**config.mk**
```make
export PLATFORM = ihp-sg13g2
export DESIGN_NAME = led_shift_ctrl
export DESIGN_NICKNAME = d
export VERILOG_FILES = /design/src/rtl/led_shift_ctrl.sv
export SDC_FILE = /design/constraint.sdc
export NUM_CORES = 1
export LEC_CHECK = 0
export ABC_AREA = 1
export BUFFER_PORTS_ARGS = -buffer_cell sg13g2_buf_2
export CORE_UTILIZATION = 51
export CTS_CLUSTER_SIZE = 5
export DETAILED_ROUTE_END_ITERATION = 16
export PLACE_DENSITY = 0.85
export SYNTH_ARGS = -nofsm -noshare
export SYNTH_HDL_FRONTEND = slang
export SYNTH_SLANG_ARGS = --single-unit
```
**constraint.sdc**
```tcl
create_clock -name clk -period 0.87 [get_ports clk]
set_clock_uncertainty 0.05 [all_clocks]
set_input_delay 0.0435 -clock clk [delete_from_list [all_inputs] [get_ports clk]]
set_output_delay 0.0435 -clock clk [all_outputs]
set_load 0.02 [all_outputs]
```
**src/rtl/led_shift_ctrl.sv**
```systemverilog
`default_nettype none
// ============================================================================
// Module      : led_shift_ctrl
// Description : Serializes words LSB first into an external LED shift-register
//               chain with a divided shift strobe and an end-of-frame latch.
// Revision    : 1.0 - initial release
// ============================================================================
module led_shift_ctrl #(
    parameter int WIDTH   = 8,
    parameter int DIV     = 4,
    parameter int LATCH_W = 2
) (
    input  logic             clk,
    input  logic             reset,
    input  logic [WIDTH-1:0] in_data,
    input  logic             in_valid,
    input  logic             in_last,
    output logic             in_ready,
    output logic             sdata,
    output logic             sen_n,
    output logic             latch,
    output logic             busy
);

    localparam int c_bit_w = $clog2(WIDTH + 1);
    localparam int c_div_w = $clog2(DIV + 1);

    localparam logic [c_bit_w-1:0] c_bit_last = c_bit_w'(WIDTH - 1);
    localparam logic [c_div_w-1:0] c_div_last = c_div_w'(DIV - 1);
    localparam logic [3:0]         c_lat_last = 4'(LATCH_W - 1);

    localparam logic [1:0] c_st_idle  = 2'd0;
    localparam logic [1:0] c_st_shift = 2'd1;
    localparam logic [1:0] c_st_latch = 2'd2;

    logic [1:0]         r_state;
    logic [WIDTH-1:0]   r_data;
    logic               r_last;
    logic [c_bit_w-1:0] r_bit;
    logic [c_div_w-1:0] r_div;
    logic [3:0]         r_lat;
    logic               w_strobe;

    // The strobe lands on the last cycle of each bit period
    assign w_strobe = (r_state == c_st_shift) && (r_div == c_div_last);

    assign in_ready = (r_state == c_st_idle);
    assign busy     = (r_state != c_st_idle);
    assign sen_n    = ~w_strobe;
    assign latch    = (r_state == c_st_latch);
    assign sdata    = (r_state == c_st_shift) & r_data[0];

    always_ff @(posedge clk) begin
        if (!reset) begin
            r_state <= c_st_idle;
            r_data  <= '0;
            r_last  <= 1'b0;
            r_bit   <= '0;
            r_div   <= '0;
            r_lat   <= '0;
        end else begin
            case (r_state)
                c_st_idle: begin
                    if (in_valid) begin
                        r_data  <= in_data;
                        r_last  <= in_last;
                        r_bit   <= '0;
                        r_div   <= '0;
                        r_state <= c_st_shift;
                    end
                end
                c_st_shift: begin
                    if (w_strobe) begin
                        r_div  <= '0;
                        r_data <= r_data >> 1;
                        if (r_bit == c_bit_last) begin
                            r_bit   <= '0;
                            r_state <= r_last ? c_st_latch : c_st_idle;
                        end else begin
                            r_bit <= r_bit + c_bit_w'(1);
                        end
                    end else begin
                        r_div <= r_div + c_div_w'(1);
                    end
                end
                c_st_latch: begin
                    if (r_lat == c_lat_last) begin
                        r_lat   <= '0;
                        r_last  <= 1'b0;
                        r_state <= c_st_idle;
                    end else begin
                        r_lat <= r_lat + 4'd1;
                    end
                end
                default: r_state <= c_st_idle;
            endcase
        end
    end

endmodule
`default_nettype wire

```
**ihp-sg13g2_excerpts/config.mk**
```make
# From ihp-sg13g2/config.mk (excerpt)
# The design's config.mk overrides what is set with ?=.
export DONT_USE_CELLS += \
sg13g2_lgcp_1 \
sg13g2_sighold \
sg13g2_slgcp_1 \
sg13g2_dfrbp_2
export IO_PLACER_V ?= Metal2
export IO_PLACER_H ?= Metal3
export MIN_ROUTING_LAYER    ?= Metal2
export MAX_ROUTING_LAYER    ?= Metal5
```
**ihp-sg13g2_excerpts/tech.lef**
```lef
# From ihp-sg13g2/lef/sg13g2_tech.lef (excerpt)
LAYER Metal2
  TYPE ROUTING ;
  DIRECTION VERTICAL ;
  PITCH 0.48 ;
  WIDTH 0.20 ;
END Metal2
LAYER Metal3
  TYPE ROUTING ;
  DIRECTION HORIZONTAL ;
  PITCH 0.42 ;
  WIDTH 0.20 ;
END Metal3
LAYER Metal4
  TYPE ROUTING ;
  DIRECTION VERTICAL ;
  PITCH 0.48 ;
  WIDTH 0.20 ;
END Metal4
LAYER Metal5
  TYPE ROUTING ;
  DIRECTION HORIZONTAL ;
  PITCH 0.42 ;
  WIDTH 0.20 ;
END Metal5
# From ihp-sg13g2/lef/sg13g2_stdcell.lef (excerpt)
SITE CoreSite
  CLASS CORE ;
  SIZE 0.48 BY 3.78 ;
END CoreSite
```
**ihp-sg13g2_excerpts/setRC.tcl**
```tcl
# From ihp-sg13g2/setRC.tcl (excerpt)
# Resistance in kohm and capacitance in pF, per um of wire. Final timing uses extracted values instead.
set_layer_rc -layer Metal2 -resistance 2.53519E-03 -capacitance 1.69121E-04
set_layer_rc -layer Metal3 -resistance 1.54329E-03 -capacitance 1.82832E-04
set_layer_rc -layer Metal4 -resistance 6.31424E-04 -capacitance 1.66454E-04
set_layer_rc -layer Metal5 -resistance 6.84051E-04 -capacitance 8.57431E-05
set_wire_rc -signal -resistance 2.07259E-03 -capacitance 1.73072E-04
set_wire_rc -clock -resistance 2.48603E-03 -capacitance 1.44812E-04
```
**ihp-sg13g2_excerpts/cells.lib**
```liberty
/* Parts of the Liberty data used for synthesis and timing (excerpt, values as in the source).
   Cells: for some kinds of gate, the type with the most total area after synthesis of run 1. It
   also covers part of the worst setup path after layout of run 1. Delay tables are given for some
   arcs of that path. Further tables are examples, with their first few index points only.
   Everything else is left out. */
/* ihp-sg13g2/lib/sg13g2_stdcell_typ_1p20V_25C.lib */
library (sg13g2_stdcell_typ_1p20V_25C) {
  delay_model : table_lookup;
  capacitive_load_unit (1,pf);
  leakage_power_unit : "1pW";
  time_unit : "1ns";
  voltage_unit : "1V";
  nom_temperature : 25;
  nom_voltage : 1.2;
  operating_conditions (sg13g2_stdcell_typ_1p20V_25C) {
    process : 1;
    temperature : 25;
    voltage : 1.2;
  }
  lu_table_template (TIMING_DELAY_7x7ds1) {
    variable_1 : input_net_transition;
    variable_2 : total_output_net_capacitance;
  }
  power_lut_template (passive_POWER_7x1ds1) {
    variable_1 : input_transition_time;
  }
  cell (sg13g2_a21oi_1) {
    area : 9.072;
    cell_leakage_power : 114.477;
    pin (Y) {
      direction : "output";
      function : "!((A1*A2)+B1)";
    }
    pin (A1) {
      direction : "input";
      capacitance : 0.00301392;
    }
    pin (A2) {
      direction : "input";
      capacitance : 0.00304949;
    }
    pin (B1) {
      direction : "input";
      capacitance : 0.00287829;
    }
  }
  cell (sg13g2_dfrbpq_1) {
    area : 48.9888;
    cell_leakage_power : 510.516;
    pin (Q) {
      direction : "output";
      function : "IQ";
    }
    pin (CLK) {
      direction : "input";
      capacitance : 0.00276968;
      internal_power () {
        rise_power (passive_POWER_7x1ds1) {
          index_1 ("0.0186, 0.0966");
          values ( \
            "0.0110468, 0.0106605" \
          );
        }
      }
    }
    pin (D) {
      direction : "input";
      capacitance : 0.00141962;
    }
    pin (RESET_B) {
      direction : "input";
      capacitance : 0.00508666;
    }
    ff (IQ,IQN) {
      clear : "RESET_B'";
      clocked_on : "CLK";
      next_state : "D";
    }
  }
  cell (sg13g2_dfrbpq_2) {
    area : 50.8032;
    pin (Q) {
      direction : "output";
      function : "IQ";
      timing () {
        related_pin : "CLK";
        timing_sense : non_unate;
        timing_type : rising_edge;
        cell_rise (TIMING_DELAY_7x7ds1) {
          index_1 ("0.0186, 0.0966, 0.174, 0.3294, 0.6408, 1.263, 2.5074");
          index_2 ("0.001, 0.0468, 0.078, 0.1296, 0.216, 0.36, 0.6");
          values ( \
            "0.167479, 0.239245, 0.282804, 0.354412, 0.474129, 0.673521, 1.006", \
            "0.205028, 0.276785, 0.320311, 0.392013, 0.511729, 0.711206, 1.04357", \
            "0.230715, 0.302456, 0.345941, 0.417511, 0.537241, 0.736556, 1.0695", \
            "0.269105, 0.340814, 0.384362, 0.455974, 0.575667, 0.774967, 1.10725", \
            "0.3243, 0.396061, 0.439583, 0.511148, 0.630938, 0.830225, 1.16242", \
            "0.400433, 0.47233, 0.515871, 0.587529, 0.707205, 0.906748, 1.23883", \
            "0.502744, 0.575123, 0.618683, 0.690349, 0.810033, 1.00941, 1.34157" \
          );
        }
      }
    }
    pin (CLK) {
      direction : "input";
      capacitance : 0.00277906;
    }
    pin (D) {
      direction : "input";
      capacitance : 0.00142328;
    }
    pin (RESET_B) {
      direction : "input";
      capacitance : 0.00513072;
    }
    ff (IQ,IQN) {
      clear : "RESET_B'";
      clocked_on : "CLK";
      next_state : "D";
    }
  }
  cell (sg13g2_nand2_1) {
    area : 7.2576;
    cell_leakage_power : 81.2456;
    pin (Y) {
      direction : "output";
      function : "!(A*B)";
    }
    pin (A) {
      direction : "input";
      capacitance : 0.00288593;
    }
    pin (B) {
      direction : "input";
      capacitance : 0.00297812;
    }
  }
  cell (sg13g2_nor2_2) {
    area : 10.8864;
    pin (Y) {
      direction : "output";
      function : "!(A+B)";
      timing () {
        related_pin : "A";
        timing_sense : negative_unate;
        timing_type : combinational;
        cell_rise (TIMING_DELAY_7x7ds1) {
          index_1 ("0.0186, 0.0966, 0.174, 0.3294, 0.6408, 1.263, 2.5074");
          index_2 ("0.001, 0.0234, 0.039, 0.0648, 0.108, 0.18, 0.3");
          values ( \
            "0.0393946, 0.106203, 0.15156, 0.226241, 0.351065, 0.55913, 0.905332", \
            "0.0627281, 0.136898, 0.183051, 0.258155, 0.383367, 0.591488, 0.938075", \
            "0.0745904, 0.16073, 0.209575, 0.286174, 0.411712, 0.620061, 0.966714", \
            "0.0886413, 0.198483, 0.254663, 0.338018, 0.468399, 0.678387, 1.02547", \
            "0.103554, 0.253653, 0.325128, 0.424193, 0.570256, 0.792368, 1.14477", \
            "0.12346, 0.326083, 0.422011, 0.551189, 0.728166, 0.984079, 1.36435", \
            "0.151259, 0.4223, 0.551574, 0.725507, 0.961217, 1.27751, 1.72753" \
          );
        }
      }
    }
    pin (A) {
      direction : "input";
      capacitance : 0.00580332;
    }
    pin (B) {
      direction : "input";
      capacitance : 0.00560432;
    }
  }
  cell (sg13g2_nor2b_1) {
    area : 9.072;
    cell_leakage_power : 130.258;
    pin (Y) {
      direction : "output";
      function : "!(A+!B_N)";
    }
    pin (A) {
      direction : "input";
      capacitance : 0.00292348;
    }
    pin (B_N) {
      direction : "input";
      capacitance : 0.00226593;
    }
  }
  cell (sg13g2_o21ai_1) {
    area : 9.072;
    cell_leakage_power : 126.64;
    pin (Y) {
      direction : "output";
      function : "!((A1+A2)*B1)";
    }
    pin (A1) {
      direction : "input";
      capacitance : 0.00337155;
    }
    pin (A2) {
      direction : "input";
      capacitance : 0.0033406;
    }
    pin (B1) {
      direction : "input";
      capacitance : 0.00320963;
    }
  }
}
```
# == After elaboration in Yosys (flattened, before gate mapping) ==
# Cells that the tools add are included.
# word_totals
ff_bits,22
out_inout_bits,5
# op_classes
n_addsub,3
n_eq_ne,9
mux,20
bitwise_logic,2
reduce_logical,9
# op_table
operator,n
4-bit 2-to-1 mux,4
8-bit 2-to-1 mux,2
8-bit case mux with 2 select lines,1
2-bit 2-to-1 mux,5
"4-bit by 1-bit adder with 4-bit output, second input constant",2
4-bit case mux with 2 select lines,1
3-bit 2-to-1 mux,2
2-bit case mux with 3 select lines,1
3-bit case mux with 2 select lines,1
3-bit AND reduction,2
2-bit nonzero test,3
"4-bit by 1-bit == test with 1-bit output, second input constant",1
"4-bit by 3-bit == test with 1-bit output, second input constant",1
"2-bit by 1-bit != test with 1-bit output, second input constant",2
"2-bit != test, second input constant",2
4-bit AND reduction,1
"3-bit by 1-bit adder with 3-bit output, second input constant",1
"3-bit by 2-bit == test with 1-bit output, second input constant",1
"2-bit by 1-bit == test with 1-bit output, second input constant",1
"2-bit == test, second input constant",1
2-bit logical NOT,1
1-bit 2-to-1 mux,2
1-bit case mux with 2 select lines,1
2-bit AND reduction,1
other kinds (3),3

# == Depth between registers and ports, before layout ==
# Gate-level depths: netlist of run 1.
# logic_depth
ltp_word,4
mapped_depth,9

# == Worst setup path before layout of run 1 ==
# Ideal clock, no wire load.
# synth_path
kind,reg2reg
start,register r_state[1]
end,register r_state[1]
setup_ns,0.118
arrival_ns,0.834
required_time_ns,0.702
setup_slack_ns,-0.132
path_stages_with_launch,8
n_path_buf,0
cell_sequence,dfrbpq_1 > nor2_1 > inv_1 > nor2_1 > a21oi_1 > nand2_1 > nand2_1 > nor2b_1
# synth_between
elab_cells_between_ends,10
cone_classes,eq/ne (6); mux (1); reduce/logical (3)
# synth_lines
element,line_no,text
from (decl),36,logic [1:0] r_state;
from (signal assigned),55,r_state <= c_st_idle;
from (signal assigned),69,r_state <= c_st_shift;
from (signal assigned),78,r_state <= r_last ? c_st_latch : c_st_idle;
2-bit logical NOT (*),--,
via in_ready,18,"output logic in_ready,"
2-bit != test (no source line),--,
4-bit AND reduction (no source line),--,
# The timed path passes the listed nets; every way through them passes the cells marked *.
# A chain may end at the register's enable or synchronous reset.

# == Final worst setup path of run 1 ==
# layout_path
start,register r_state[0]
end,output sen_n
# layout_between
elab_chain_len,3
# layout_lines
element,line_no,text
2-bit by 1-bit == test with 1-bit output,45,assign w_strobe = (r_state == c_st_shift) && (r_div == c_div_last);
1-bit logical AND,45,
1-bit inverter,49,assign sen_n = ~w_strobe;
to (decl),20,"output logic sen_n,"
# No other way between the ends.

# == Use of the excerpt's cells after synthesis of run 1 ==
# synth_cell_usage
cell,n,total_area_um2
dfrbpq_1,22,1077.8
a21oi_1,24,217.7
nand2_1,17,123.4
nor2b_1,13,117.9
o21ai_1,9,81.6
nor2_2,2,21.8
other types (16),47,442.7
all cells,134,2082.9

# == Slew, load and delay along the final worst setup path of run 1 ==
# Loads are pin plus wire capacitance. Wire resistance can move a delay away from a plain table lookup.
# layout_path_start
kind,reg2out
launch_clk_at_ns,0.1912
# layout_path_arcs
cell,arc,edges,wire_delay_in_ns,input_slew_ns,output_load_pF,arc_delay_ns
dfrbpq_2,CLK to Q,rise to rise,0.0000,0.0644,0.0222,0.2224
inv_4,A to Y,rise to fall,0.0005,0.0570,0.0159,0.0353
nor2_2,A to Y,fall to rise,0.0003,0.0239,0.0226,0.1057
buf_2,A to X,rise to rise,0.0004,0.1105,0.0219,0.1304
nand2_2,A to Y,rise to fall,0.0001,0.0567,0.0126,0.0659
nor2_2,B to Y,fall to rise,0.0002,0.0535,0.0137,0.0822
inv_2,A to Y,rise to fall,0.0003,0.0762,0.0090,0.0429
buf_8,A to X,fall to fall,0.0001,0.0287,0.0228,0.0754
# layout_path_end
arrival_ns,0.9536
required_time_ns,0.7765
setup_slack_ns,-0.1771

==> results of run 1 <==
sequential cells by signal, summed over array words and instances, names as in the netlist:
| register | count |
|---|---|
| r_bit | 4 |
| r_data | 8 |
| r_div | 3 |
| r_last | 1 |
| r_lat | 4 |
| r_state | 2 |
worst reg2reg max path: cells and delay by family, from the launching register on:
family                 cells  stage delay [ps]
and+or+nand+nor            3              260
DFF                        1              220
buffers and inverters      3              250
AOI/OAI and AO/OA          2              130
timing repair:
item	CTS	global route
endpoints found under the setup margin	22	26
setup buffers	15	8
endpoints found under the hold margin	5	0
pin swaps	10	12
hold buffers	3	0
gates resized for setup	23	21
gates cloned	0	0
cells by family after synthesis:
family | share of synthesized area (%)
buf+inv | 9.32
other cells | 0.348
compound gates | 16.9
simple gates | 21.7
flops | 51.7
power breakdown:
group          switching (W)  internal (W)  total (W)
Combinational       0.000795      0.000879    0.00167
Clock               0.000223      0.000135   0.000358
Sequential         0.0000956       0.00168    0.00178
Total                0.00111       0.00269    0.00381
Yosys cell counts, types with 3 or more instances:
cell / n
inv_1: 12
nor3_1: 4
dfrbpq_1: 22
nor2_1: 11
nand3_1: 4
a21oi_1: 24
o21ai_1: 9
nor2b_1: 13
nand2_1: 17
inv_2: 3
layout make-up:
type	count	area, sq um	area share (%)
Timing Repair Buffer	61	673	22.5
Multi-Input combinational cell	91	909	30.4
Tie cell	22	160	5.35
Inverter	15	99.8	3.34
Sequential cell	22	1080	36.2
Clock inverter	2	10.9	0.365
Clock buffer	6	52.6	1.76
worst max-delay path by stage:
stage                           from        end  slack, ps  cells after the start
after global placement    r_state[0]  r_data[2]        -50                      8
after global routing      r_state[0]      sen_n       -240                      7
final                     r_state[0]      sen_n       -180                      7
after floorplan           r_state[0]  r_data[6]        -40                      9
after CTS                 r_state[0]      sen_n       -110                      7
after detailed placement  r_state[0]  r_data[5]       -120                      7
through the flow:
stage / hold WS, ps / area, sq um
4_1_cts: 24.3 / 2820
3_3_place_gp: 177 / 2520
3_5_place_dp: 178 / 2520
6_report: 31.2 / 2990
5_1_grt: 9.75 / 2990
2_1_floorplan: 95.0 / 2260
metal layers:
layer   GRT usage [%]  vias to the layer above  wire length [microns]
Metal3           8.62                       38                   1590
Metal4              0                        0                    209
Metal1              -                      601                      -
Metal5              0                        -                      0
Metal2           18.5                      519                   2390
==> out/results.ini, run 1 <==
[run_status]
status=finished with violations
violations=setup timing

[yosys]
seq_area_frac_synth_pct=51.7
synth-seq-cells=22
synthCells=134
avgSynthCellArea_sq_um=15.5
synth_top_area_cell=dfrbpq_1
synth_area_sq_mm=0.00208
synth_cell_type_count=22
synth_top_area_share_pct=51.7
ys_warn_count=1
synth_top_flop_cell=dfrbpq_1
synth_area_leaders=dfrbpq_1, a21oi_1, nand2_1, nor2b_1, o21ai_1

[floorplan]
core_sq_mm=0.00383
die_y_microns=98.9
boundaryPins=17
dieArea_sq_mm=0.00978
rows=16
tap_cells=0
start_util_pct=54.4
die_w_microns=98.9

[worst_hold_path]
min_path_type=input port to register
hold_end=r_data[1]
min_path_cells=4
min-delay-start=in_data[1]

[routing]
wirelength_microns=4190
vias=1158
drt-initial-drc-count=98
ant_nets=0
avgViaCountPerCell=5.29
drc=0
routedWlPerCell_microns=19.1
drtPass1Iterations=4

[grt]
grt_overflow=0
grt_pass1_vias=1145
grt_max_degree=9
grt_pass1_wl_microns=6790
grt_use_total_pct=6.46
antenna_found_initial=0

[worst_setup_path]
cp.required_ps=780
r2r_start=r_state[0]
crit_path_start_kind=register
path_buf_inv=4
path_class=register to output port
crit_path_max_fanout=4
crit_slowest_cell=dfrbpq_2
slowest_delay_ps=220
cpMostUsedCell=nor2_2
cp.arrival_ps=950
crit_family=buffers and inverters
worstSetupEndpointType=output port
regToRegSetupSlack_ps=-150
r2r-end=r_bit[0]
reg2reg_depth=8
crit_chain=inv_4 > nor2_2 > buf_2 > nand2_2 > nor2_2 > inv_2 > buf_8

[clock_tree]
cts_tree=built
path_clk_slew_ps=80
cts.sinks=22
cts_buffers=5
htreeDepth=2
insertion_delay_ps=200
root_buffer=buf_2
clk_path_buf_depth=2

[layout]
num_antenna_cells=0
fillers=156
layout-drive-gt1-share_pct=33.3
instances_no_fill=219
layout_commonest_cell=buf_1
mostFrequentLayoutCells=buf_1, buf_2, tiehi
fin_util_pct=77.9
nNetsFinal=230
area_growth_pct=43.4

[timing]
setup_violations=22
hold_viol=0
tightestPinTransition_ps=172
slew_headroom_pct=93.1
fin_setup_tns_ps=-2010
rsz0062_at_grt=true
period_needed_ps=1050
finalMaxSlewViolations=0
period_share_pct=120
layout_setup_ws_ps=-177
drv_fanout=0
fmax_mhz=955

[place]
port_buffers=16
dp.cells=195
dp_slack_ps=-124
place_hpwl_microns=2950
place_congestion=0.471

[power_and_ir_drop]
finalPower_w=0.00381
power_density_mw_per_mm2=1280
ir_drop_v=0.0129
p_leak_nw=77.2

[flow_run]
cap_violations=0

No activity file was read; power rests on OpenSTA's default activity.
==> run 2, diff against run 1 <==
--- a/config.mk
+++ b/config.mk
@@ -5,12 +5,15 @@
 export SDC_FILE = /design/constraint.sdc
 export NUM_CORES = 1
 export LEC_CHECK = 0
-export ABC_AREA = 1
+export ABC_AREA = 0
 export BUFFER_PORTS_ARGS = -buffer_cell sg13g2_buf_2
+export CAP_MARGIN = 20
+export CORE_ASPECT_RATIO = 1.1
 export CORE_UTILIZATION = 51
 export CTS_CLUSTER_SIZE = 5
 export DETAILED_ROUTE_END_ITERATION = 16
-export PLACE_DENSITY = 0.85
+export PLACE_DENSITY = 0.84
+export SETUP_SLACK_MARGIN = 0.15
 export SYNTH_ARGS = -nofsm -noshare
 export SYNTH_HDL_FRONTEND = slang
 export SYNTH_SLANG_ARGS = --single-unit
==> out/results.ini, run 2 <==
[timing]
period_share_pct=128  ; was 120%
layout_setup_ws_ps=-243  ; was -177 ps
finalMaxSlewViolations=0  ; unchanged
tightestPinTransition_ps=219  ; was 172 ps
hold_viol=0  ; unchanged
rsz0062_at_grt=true  ; unchanged
slew_headroom_pct=91.3  ; was 93.1%
drv_fanout=0  ; unchanged
period_needed_ps=1110  ; was 1050 ps
fmax_mhz=898  ; was 955 MHz
setup_violations=27  ; was 22

[layout]
mostFrequentLayoutCells=buf_1, buf_2, tiehi  ; unchanged
finalInstanceArea_sq_mm=0.00333  ; was 0.00299 sq mm
nNetsFinal=242  ; was 230
largest_reg_flops=8  ; unchanged
layout-drive-gt1-share_pct=36.4  ; was 33.3%
regMostFlops=r_data  ; unchanged
area_growth_pct=47.7  ; was 43.4%
layout_commonest_cell=buf_1  ; unchanged
top_regs=r_data: 8 flops, r_bit: 4 flops, r_lat: 4 flops  ; unchanged
instances_no_fill=231  ; was 219
num_antenna_cells=0  ; unchanged

[worst_setup_path]
r2r-end=r_data[5]  ; was r_bit[0]
cp.arrival_ps=1140  ; was 950 ps
startpoint=r_state[0]  ; unchanged
regToRegSetupSlack_ps=-240  ; was -150 ps
path_class=register to register  ; was register to output port
crit_path_max_fanout=8  ; was 4
path_depth=6  ; was 7
crit_family=buffers and inverters  ; unchanged
slowest_delay_ps=250  ; was 220 ps
crit_path_start_kind=register  ; unchanged
reg2reg_depth=6  ; was 8
path_buf_inv=2  ; was 4
cp.required_ps=900  ; was 780 ps
worstSetupEndpointType=register  ; was output port
crit_chain=buf_1 > nand2b_1 > o21ai_1 > buf_4 > a21oi_2 > nor2b_1  ; was inv_4 > nor2_2 > buf_2 > nand2_2 > nor2_2 > inv_2 > buf_8
setup.worst_path.end=r_data[5]  ; was sen_n
r2r_start=r_state[0]  ; unchanged
crit_slowest_cell=dfrbpq_2  ; unchanged

[floorplan]
core_sq_mm=0.00428  ; was 0.00383 sq mm
dieArea_sq_mm=0.0103  ; was 0.00978 sq mm
die_y_microns=105  ; was 98.9 microns
die_w_microns=98.4  ; was 98.9 microns
tap_cells=0  ; unchanged
start_util_pct=52.7  ; was 54.4%
boundaryPins=17  ; unchanged
rows=18  ; was 16

[clock_tree]
cts.sinks=22  ; unchanged
insertion_delay_ps=210  ; was 200 ps
path_clk_slew_ps=80  ; about the same
root_buffer=buf_2  ; unchanged
clk_path_buf_depth=2  ; unchanged
cts_buffers=5  ; unchanged
htreeDepth=2  ; unchanged
cts_tree=built  ; unchanged

[power_and_ir_drop]
power_density_mw_per_mm2=631  ; was 1280 mW/mm^2
p_leak_nw=89.7  ; was 77.2 nW
ir_drop_v=0.00705  ; was 0.0129 V

[yosys]
synth-seq-cells=22  ; unchanged
synth_cell_type_count=29  ; was 22
synth_most_common_cell=a21oi_1  ; unchanged
synthCells=142  ; was 134
synth_commonest_cells=a21oi_1, dfrbpq_1, nor2_1  ; was a21oi_1, dfrbpq_1, nand2_1
avgSynthCellArea_sq_um=15.9  ; was 15.5 sq um
synth_area_sq_mm=0.00225  ; was 0.00208 sq mm
synth_top_flop_cell=dfrbpq_1  ; unchanged
synth_top_area_share_pct=47.8  ; was 51.7%
ys_warn_count=1  ; unchanged
seq_area_frac_synth_pct=47.8  ; was 51.7%
synth_top_area_cell=dfrbpq_1  ; unchanged
synth_area_leaders=dfrbpq_1, a21oi_1, nor2_1, mux2_1, nor2b_1  ; was dfrbpq_1, a21oi_1, nand2_1, nor2b_1, o21ai_1

[place]
dp.cells=197  ; was 195
dp_slack_ps=-140  ; was -124 ps
dpl_cell_area_sq_mm=0.00269  ; was 0.00252 sq mm
port_buffers=16  ; unchanged
place_congestion=0.451  ; was 0.471
place_hpwl_microns=3330  ; was 2950 microns

[routing]
wirelength_microns=5890  ; was 4190 microns
wl_metal3_microns=2100  ; was 1590 microns
ant_nets=0  ; unchanged
wl_metal4_microns=836  ; was 209 microns
wl_metal2_microns=2950  ; was 2390 microns
drtPass1Iterations=4  ; unchanged
drc=0  ; unchanged
drt-initial-drc-count=205  ; was 98
vias=1400  ; was 1158
avgViaCountPerCell=6.06  ; was 5.29
routedWlPerCell_microns=25.5  ; was 19.1 microns

[run_status]
violations=setup timing  ; unchanged
status=finished with violations  ; unchanged

[grt]
grt_overflow=0  ; unchanged
grt_pass1_vias=1216  ; was 1145
grt_pass1_wl_microns=7690  ; was 6790 microns
antenna_found_initial=0  ; unchanged
grt_max_degree=9  ; unchanged
grt_use_total_pct=6.95  ; was 6.46%

[worst_hold_path]
min_path_type=input port to register  ; unchanged

[flow_run]
cap_violations=0  ; unchanged

## run 2: changes by cell type in the layout (fill, tap and decap cells not counted), moves of 4 or more
cell / before / now
a21oi_2: 10 / 17
nor2_1: 6 / 16
nor4_2: 0 / 4
o21ai_1: 9 / 3
nand2_2: 8 / 1
nor2b_1: 12 / 8
a21oi_1: 16 / 7
nand2_1: 10 / 4
inv_2: 7 / 2
mux2_1: 0 / 7
buf_2: 23 / 28
## run 2: cell families (layout without fill, tap and decap cells)
group | after synthesis | in the layout | synth area share, %
xor+xnor | 3 | 3 | 1.93
compound gates | 32 | 32 | 13.7
flops | 22 | 22 | 47.8
other cells | 1 | 22 | 0.322
simple gates | 57 | 57 | 21.9
buf+inv | 18 | 86 | 6.92
mux | 9 | 9 | 7.41
## run 2: tightest hold or removal path: stages
cell,delay (ps)
buf_2,60
a22oi_1,70
a21oi_1,70
## run 2: cell type report
class,count,area [sq um]
clock buffers,6,52.6
inverters,10,76.2
fillers,155,949
flip-flops and latches,22,1090
tie cells,22,160
clock inverters,2,10.9
multi-input cells,101,1200
repair buffers,68,748
## run 2: worst min path at each step
stage | cells past startpoint | slack (ps) | end | from
floorplan | 2 | 80 | r_bit[3] | reset
global placement | 3 | 150 | r_bit[3] | reset
detailed placement | 3 | 160 | r_bit[3] | reset
CTS | 3 | 8 | r_last | in_last
global route | 3 | 4 | r_data[7] | in_data[7]
finish | 3 | 20 | r_data[7] | in_data[7]
## run 2: layer usage
metal / track usage (%) / share of wire, % / vias up
Metal4: 0.530 / 14 / 0
Metal3: 8.70 / 36 / 117
Metal1: - / - / 651
Metal5: 0 / 0 / -
Metal2: 20.1 / 50 / 632
## run 2: timing repair
item / in CTS / in global routing
resized for setup: 27 / 31
setup buffers: 14 / 10
setup endpoints to repair: 27 / 27
hold endpoints to repair: 1 / 1
pin swaps: 3 / 14
hold buffers: 1 / 1
## run 2: where the power goes
| group | total [W] | internal (W) | switching [W] |
|---|---|---|---|
| Clock | 0.000362 | 0.000135 | 0.000227 |
| Sequential | 0.00142 | 0.00140 | 0.0000200 |
| Combinational | 0.000315 | 0.000161 | 0.000155 |
## run 2: metrics by stage
step | TNS (ps) | hold slack, ps | util [%] | total power [W]
6_report | -4130 | 23.8 | 77.8 | 0.00210
5_1_grt | -5360 | 4.13 | 77.8 | 0.00217
4_1_cts | -1530 | 8.09 | 70.7 | 0.00201
3_5_place_dp | -1400 | 157 | 62.9 | 0.00164
3_3_place_gp | -742 | 154 | 62.9 | 0.00163
2_1_floorplan | -1150 | 79.1 | - | 0.00159
==> run 3, diff against run 2 <==
--- a/config.mk
+++ b/config.mk
@@ -6,7 +6,7 @@
 export NUM_CORES = 1
 export LEC_CHECK = 0
 export ABC_AREA = 0
-export BUFFER_PORTS_ARGS = -buffer_cell sg13g2_buf_2
+export BUFFER_PORTS_ARGS = -buffer_cell sg13g2_buf_1
 export CAP_MARGIN = 20
 export CORE_ASPECT_RATIO = 1.1
 export CORE_UTILIZATION = 51
==> out/results.ini, run 3 (synthesized netlist as in run 2, its figures left out) <==
[run_status]
status=finished with violations  ; unchanged
violations=setup timing  ; unchanged

[grt]
grt_pass1_vias=1211  ; was 1216
grt_overflow=0  ; unchanged
grt_use_total_pct=6.53  ; was 6.95%
grt_pass1_wl_microns=7210  ; was 7690 microns
antenna_found_initial=0  ; unchanged
grt_max_degree=9  ; unchanged

[worst_setup_path]
path_buf_inv=2  ; unchanged
path_class=register to register  ; unchanged
cp.required_ps=890  ; was 900 ps
slowest_delay_ps=200  ; was 250 ps
worstSetupEndpointType=register  ; unchanged
crit_chain=nand3b_1 > buf_2 > buf_1 > nor4_2 > a21oi_1 > nor2_1  ; was buf_1 > nand2b_1 > o21ai_1 > buf_4 > a21oi_2 > nor2b_1
crit_path_max_fanout=3  ; was 8
cp.arrival_ps=1180  ; was 1140 ps
crit_family=simple AND/OR/NAND/NOR gates  ; was buffers and inverters
crit_path_start_kind=register  ; unchanged
crit_slowest_cell=dfrbpq_2  ; unchanged

[flow_run]
cap_violations=0  ; unchanged

[layout]
fin_util_pct=79.3  ; was 77.8%
largest_reg_flops=8  ; unchanged
regMostFlops=r_data  ; unchanged
layout_commonest_cell=buf_1  ; unchanged
mostFrequentLayoutCells=buf_1, tiehi, nor2_1, dfrbpq_1  ; was buf_1, buf_2, tiehi
area_growth_pct=50.5  ; was 47.7%
num_antenna_cells=0  ; unchanged
nNetsFinal=240  ; was 242
layout-drive-gt1-share_pct=32.3  ; was 36.4%
top_regs=r_data: 8 flops, r_bit: 4 flops, r_lat: 4 flops  ; unchanged
instances_no_fill=229  ; was 231

[timing]
rsz0062_at_grt=true  ; unchanged
setup_violations=25  ; was 27
hold_slack_ps=25.1  ; was 23.8 ps
tightestPinTransition_ps=241  ; was 219 ps
drv_fanout=0  ; unchanged
period_needed_ps=1160  ; was 1110 ps
layout_setup_ws_ps=-291  ; was -243 ps
slew_headroom_pct=90.4  ; was 91.3%
period_share_pct=133  ; was 128%
hold_viol=0  ; unchanged
finalMaxSlewViolations=0  ; unchanged
fmax_mhz=862  ; was 898 MHz

[floorplan]
dieArea_sq_mm=0.0103  ; unchanged
boundaryPins=17  ; unchanged
die_w_microns=98.4  ; unchanged
core_sq_mm=0.00428  ; unchanged
die_y_microns=105  ; unchanged
tap_cells=0  ; unchanged
start_util_pct=52.7  ; unchanged
rows=18  ; unchanged

[power_and_ir_drop]
ir_drop_v=0.00622  ; was 0.00705 V
p_leak_nw=90.3  ; was 89.7 nW
power_density_mw_per_mm2=632  ; was 631 mW/mm^2

[routing]
wl_metal2_microns=3180  ; was 2950 microns
wl_metal4_microns=726  ; was 836 microns
wl_metal3_microns=2180  ; was 2100 microns
routedWlPerCell_microns=26.7  ; was 25.5 microns
wirelength_microns=6110  ; was 5890 microns
avgViaCountPerCell=6.12  ; was 6.06
drtPass1Iterations=4  ; unchanged
ant_nets=0  ; unchanged
drt-initial-drc-count=182  ; was 205
vias=1401  ; was 1400
drc=0  ; unchanged

[clock_tree]
cts_tree=built  ; unchanged
cts.sinks=22  ; unchanged
path_clk_slew_ps=80  ; about the same
cts_buffers=5  ; unchanged
insertion_delay_ps=210  ; about the same
clk_path_buf_depth=2  ; unchanged
root_buffer=buf_2  ; unchanged
htreeDepth=2  ; unchanged

[place]
dp.cells=204  ; was 197
port_buffers=16  ; unchanged
place_congestion=0.451  ; about the same
place_hpwl_microns=3110  ; was 3330 microns

[worst_hold_path]
min_path_type=input port to register  ; unchanged

-- run 3: cell types whose count changed in the layout (fill, tap and decap cells not counted), moves of 2 or more --
cell / previous run / this run
nor2b_2: 1 / 3
nor4_1: 0 / 2
buf_1: 31 / 38
buf_8: 11 / 16
buf_2: 28 / 13
nor2b_1: 8 / 6
nor4_2: 4 / 2
-- run 3: path summary, 6_finish.rpt --
kind | startpoint | cells after the start | end | slack (ps)
setup / recovery | r_div[2] | 6 | r_state[1] | -290
hold / removal | in_data[7] | 3 | r_data[7] | 30
setup reg to reg | r_div[2] | 6 | r_state[1] | -290
hold reg to reg | r_data[1] | 2 | r_data[1] | 260
-- run 3: final cells by class --
cell class                      instances  area, sq um
Sequential cell                        22         1090
Multi-Input combinational cell        101         1170
Timing Repair Buffer                   66          826
Clock inverter                          2         10.9
Inverter                               10         83.5
Fill cell                             145          887
Tie cell                               22          160
Clock buffer                            6         52.6
-- run 3: power breakdown --
part,internal [W],switching [W]
combinational,0.000182,0.000160
sequential,0.00140,0.0000192
clock,0.000135,0.000247
-- run 3: per-stage QoR --
stage | total power (W) | TNS [ps] | setup slack, ps | instance area (sq um)
finish | 0.00214 | -4060 | -291 | 3390
global route | 0.00221 | -5560 | -374 | 3390
CTS | 0.00201 | -2360 | -155 | 3000
detailed placement | 0.00165 | -1340 | -99.0 | 2760
global placement | 0.00164 | -681 | -60.8 | 2760
floorplan | 0.00159 | -1150 | -139 | 2460
-- run 3: what timing repair did --
action	CTS	global route
pin swaps	3	8
hold endpoints to repair	2	0
gates resized for setup	19	47
hold buffers	2	0
cloned	0	0
setup buffers	7	8
setup endpoints to repair	27	27
-- run 3: per-layer routing --
layer	up-vias	global-route usage [%]	part of all wire [%]
Metal4	6	0.289	12
Metal1	651	-	-
Metal2	639	19.5	52
Metal3	105	7.90	36
Metal5	-	0	0.18
-- run 3: tightest hold or removal path, delay by kind of cell --
| family | cells | cell delay, ps |
|---|---|---|
| buf+inv | 1 | 60 |
| compound gates | 2 | 150 |
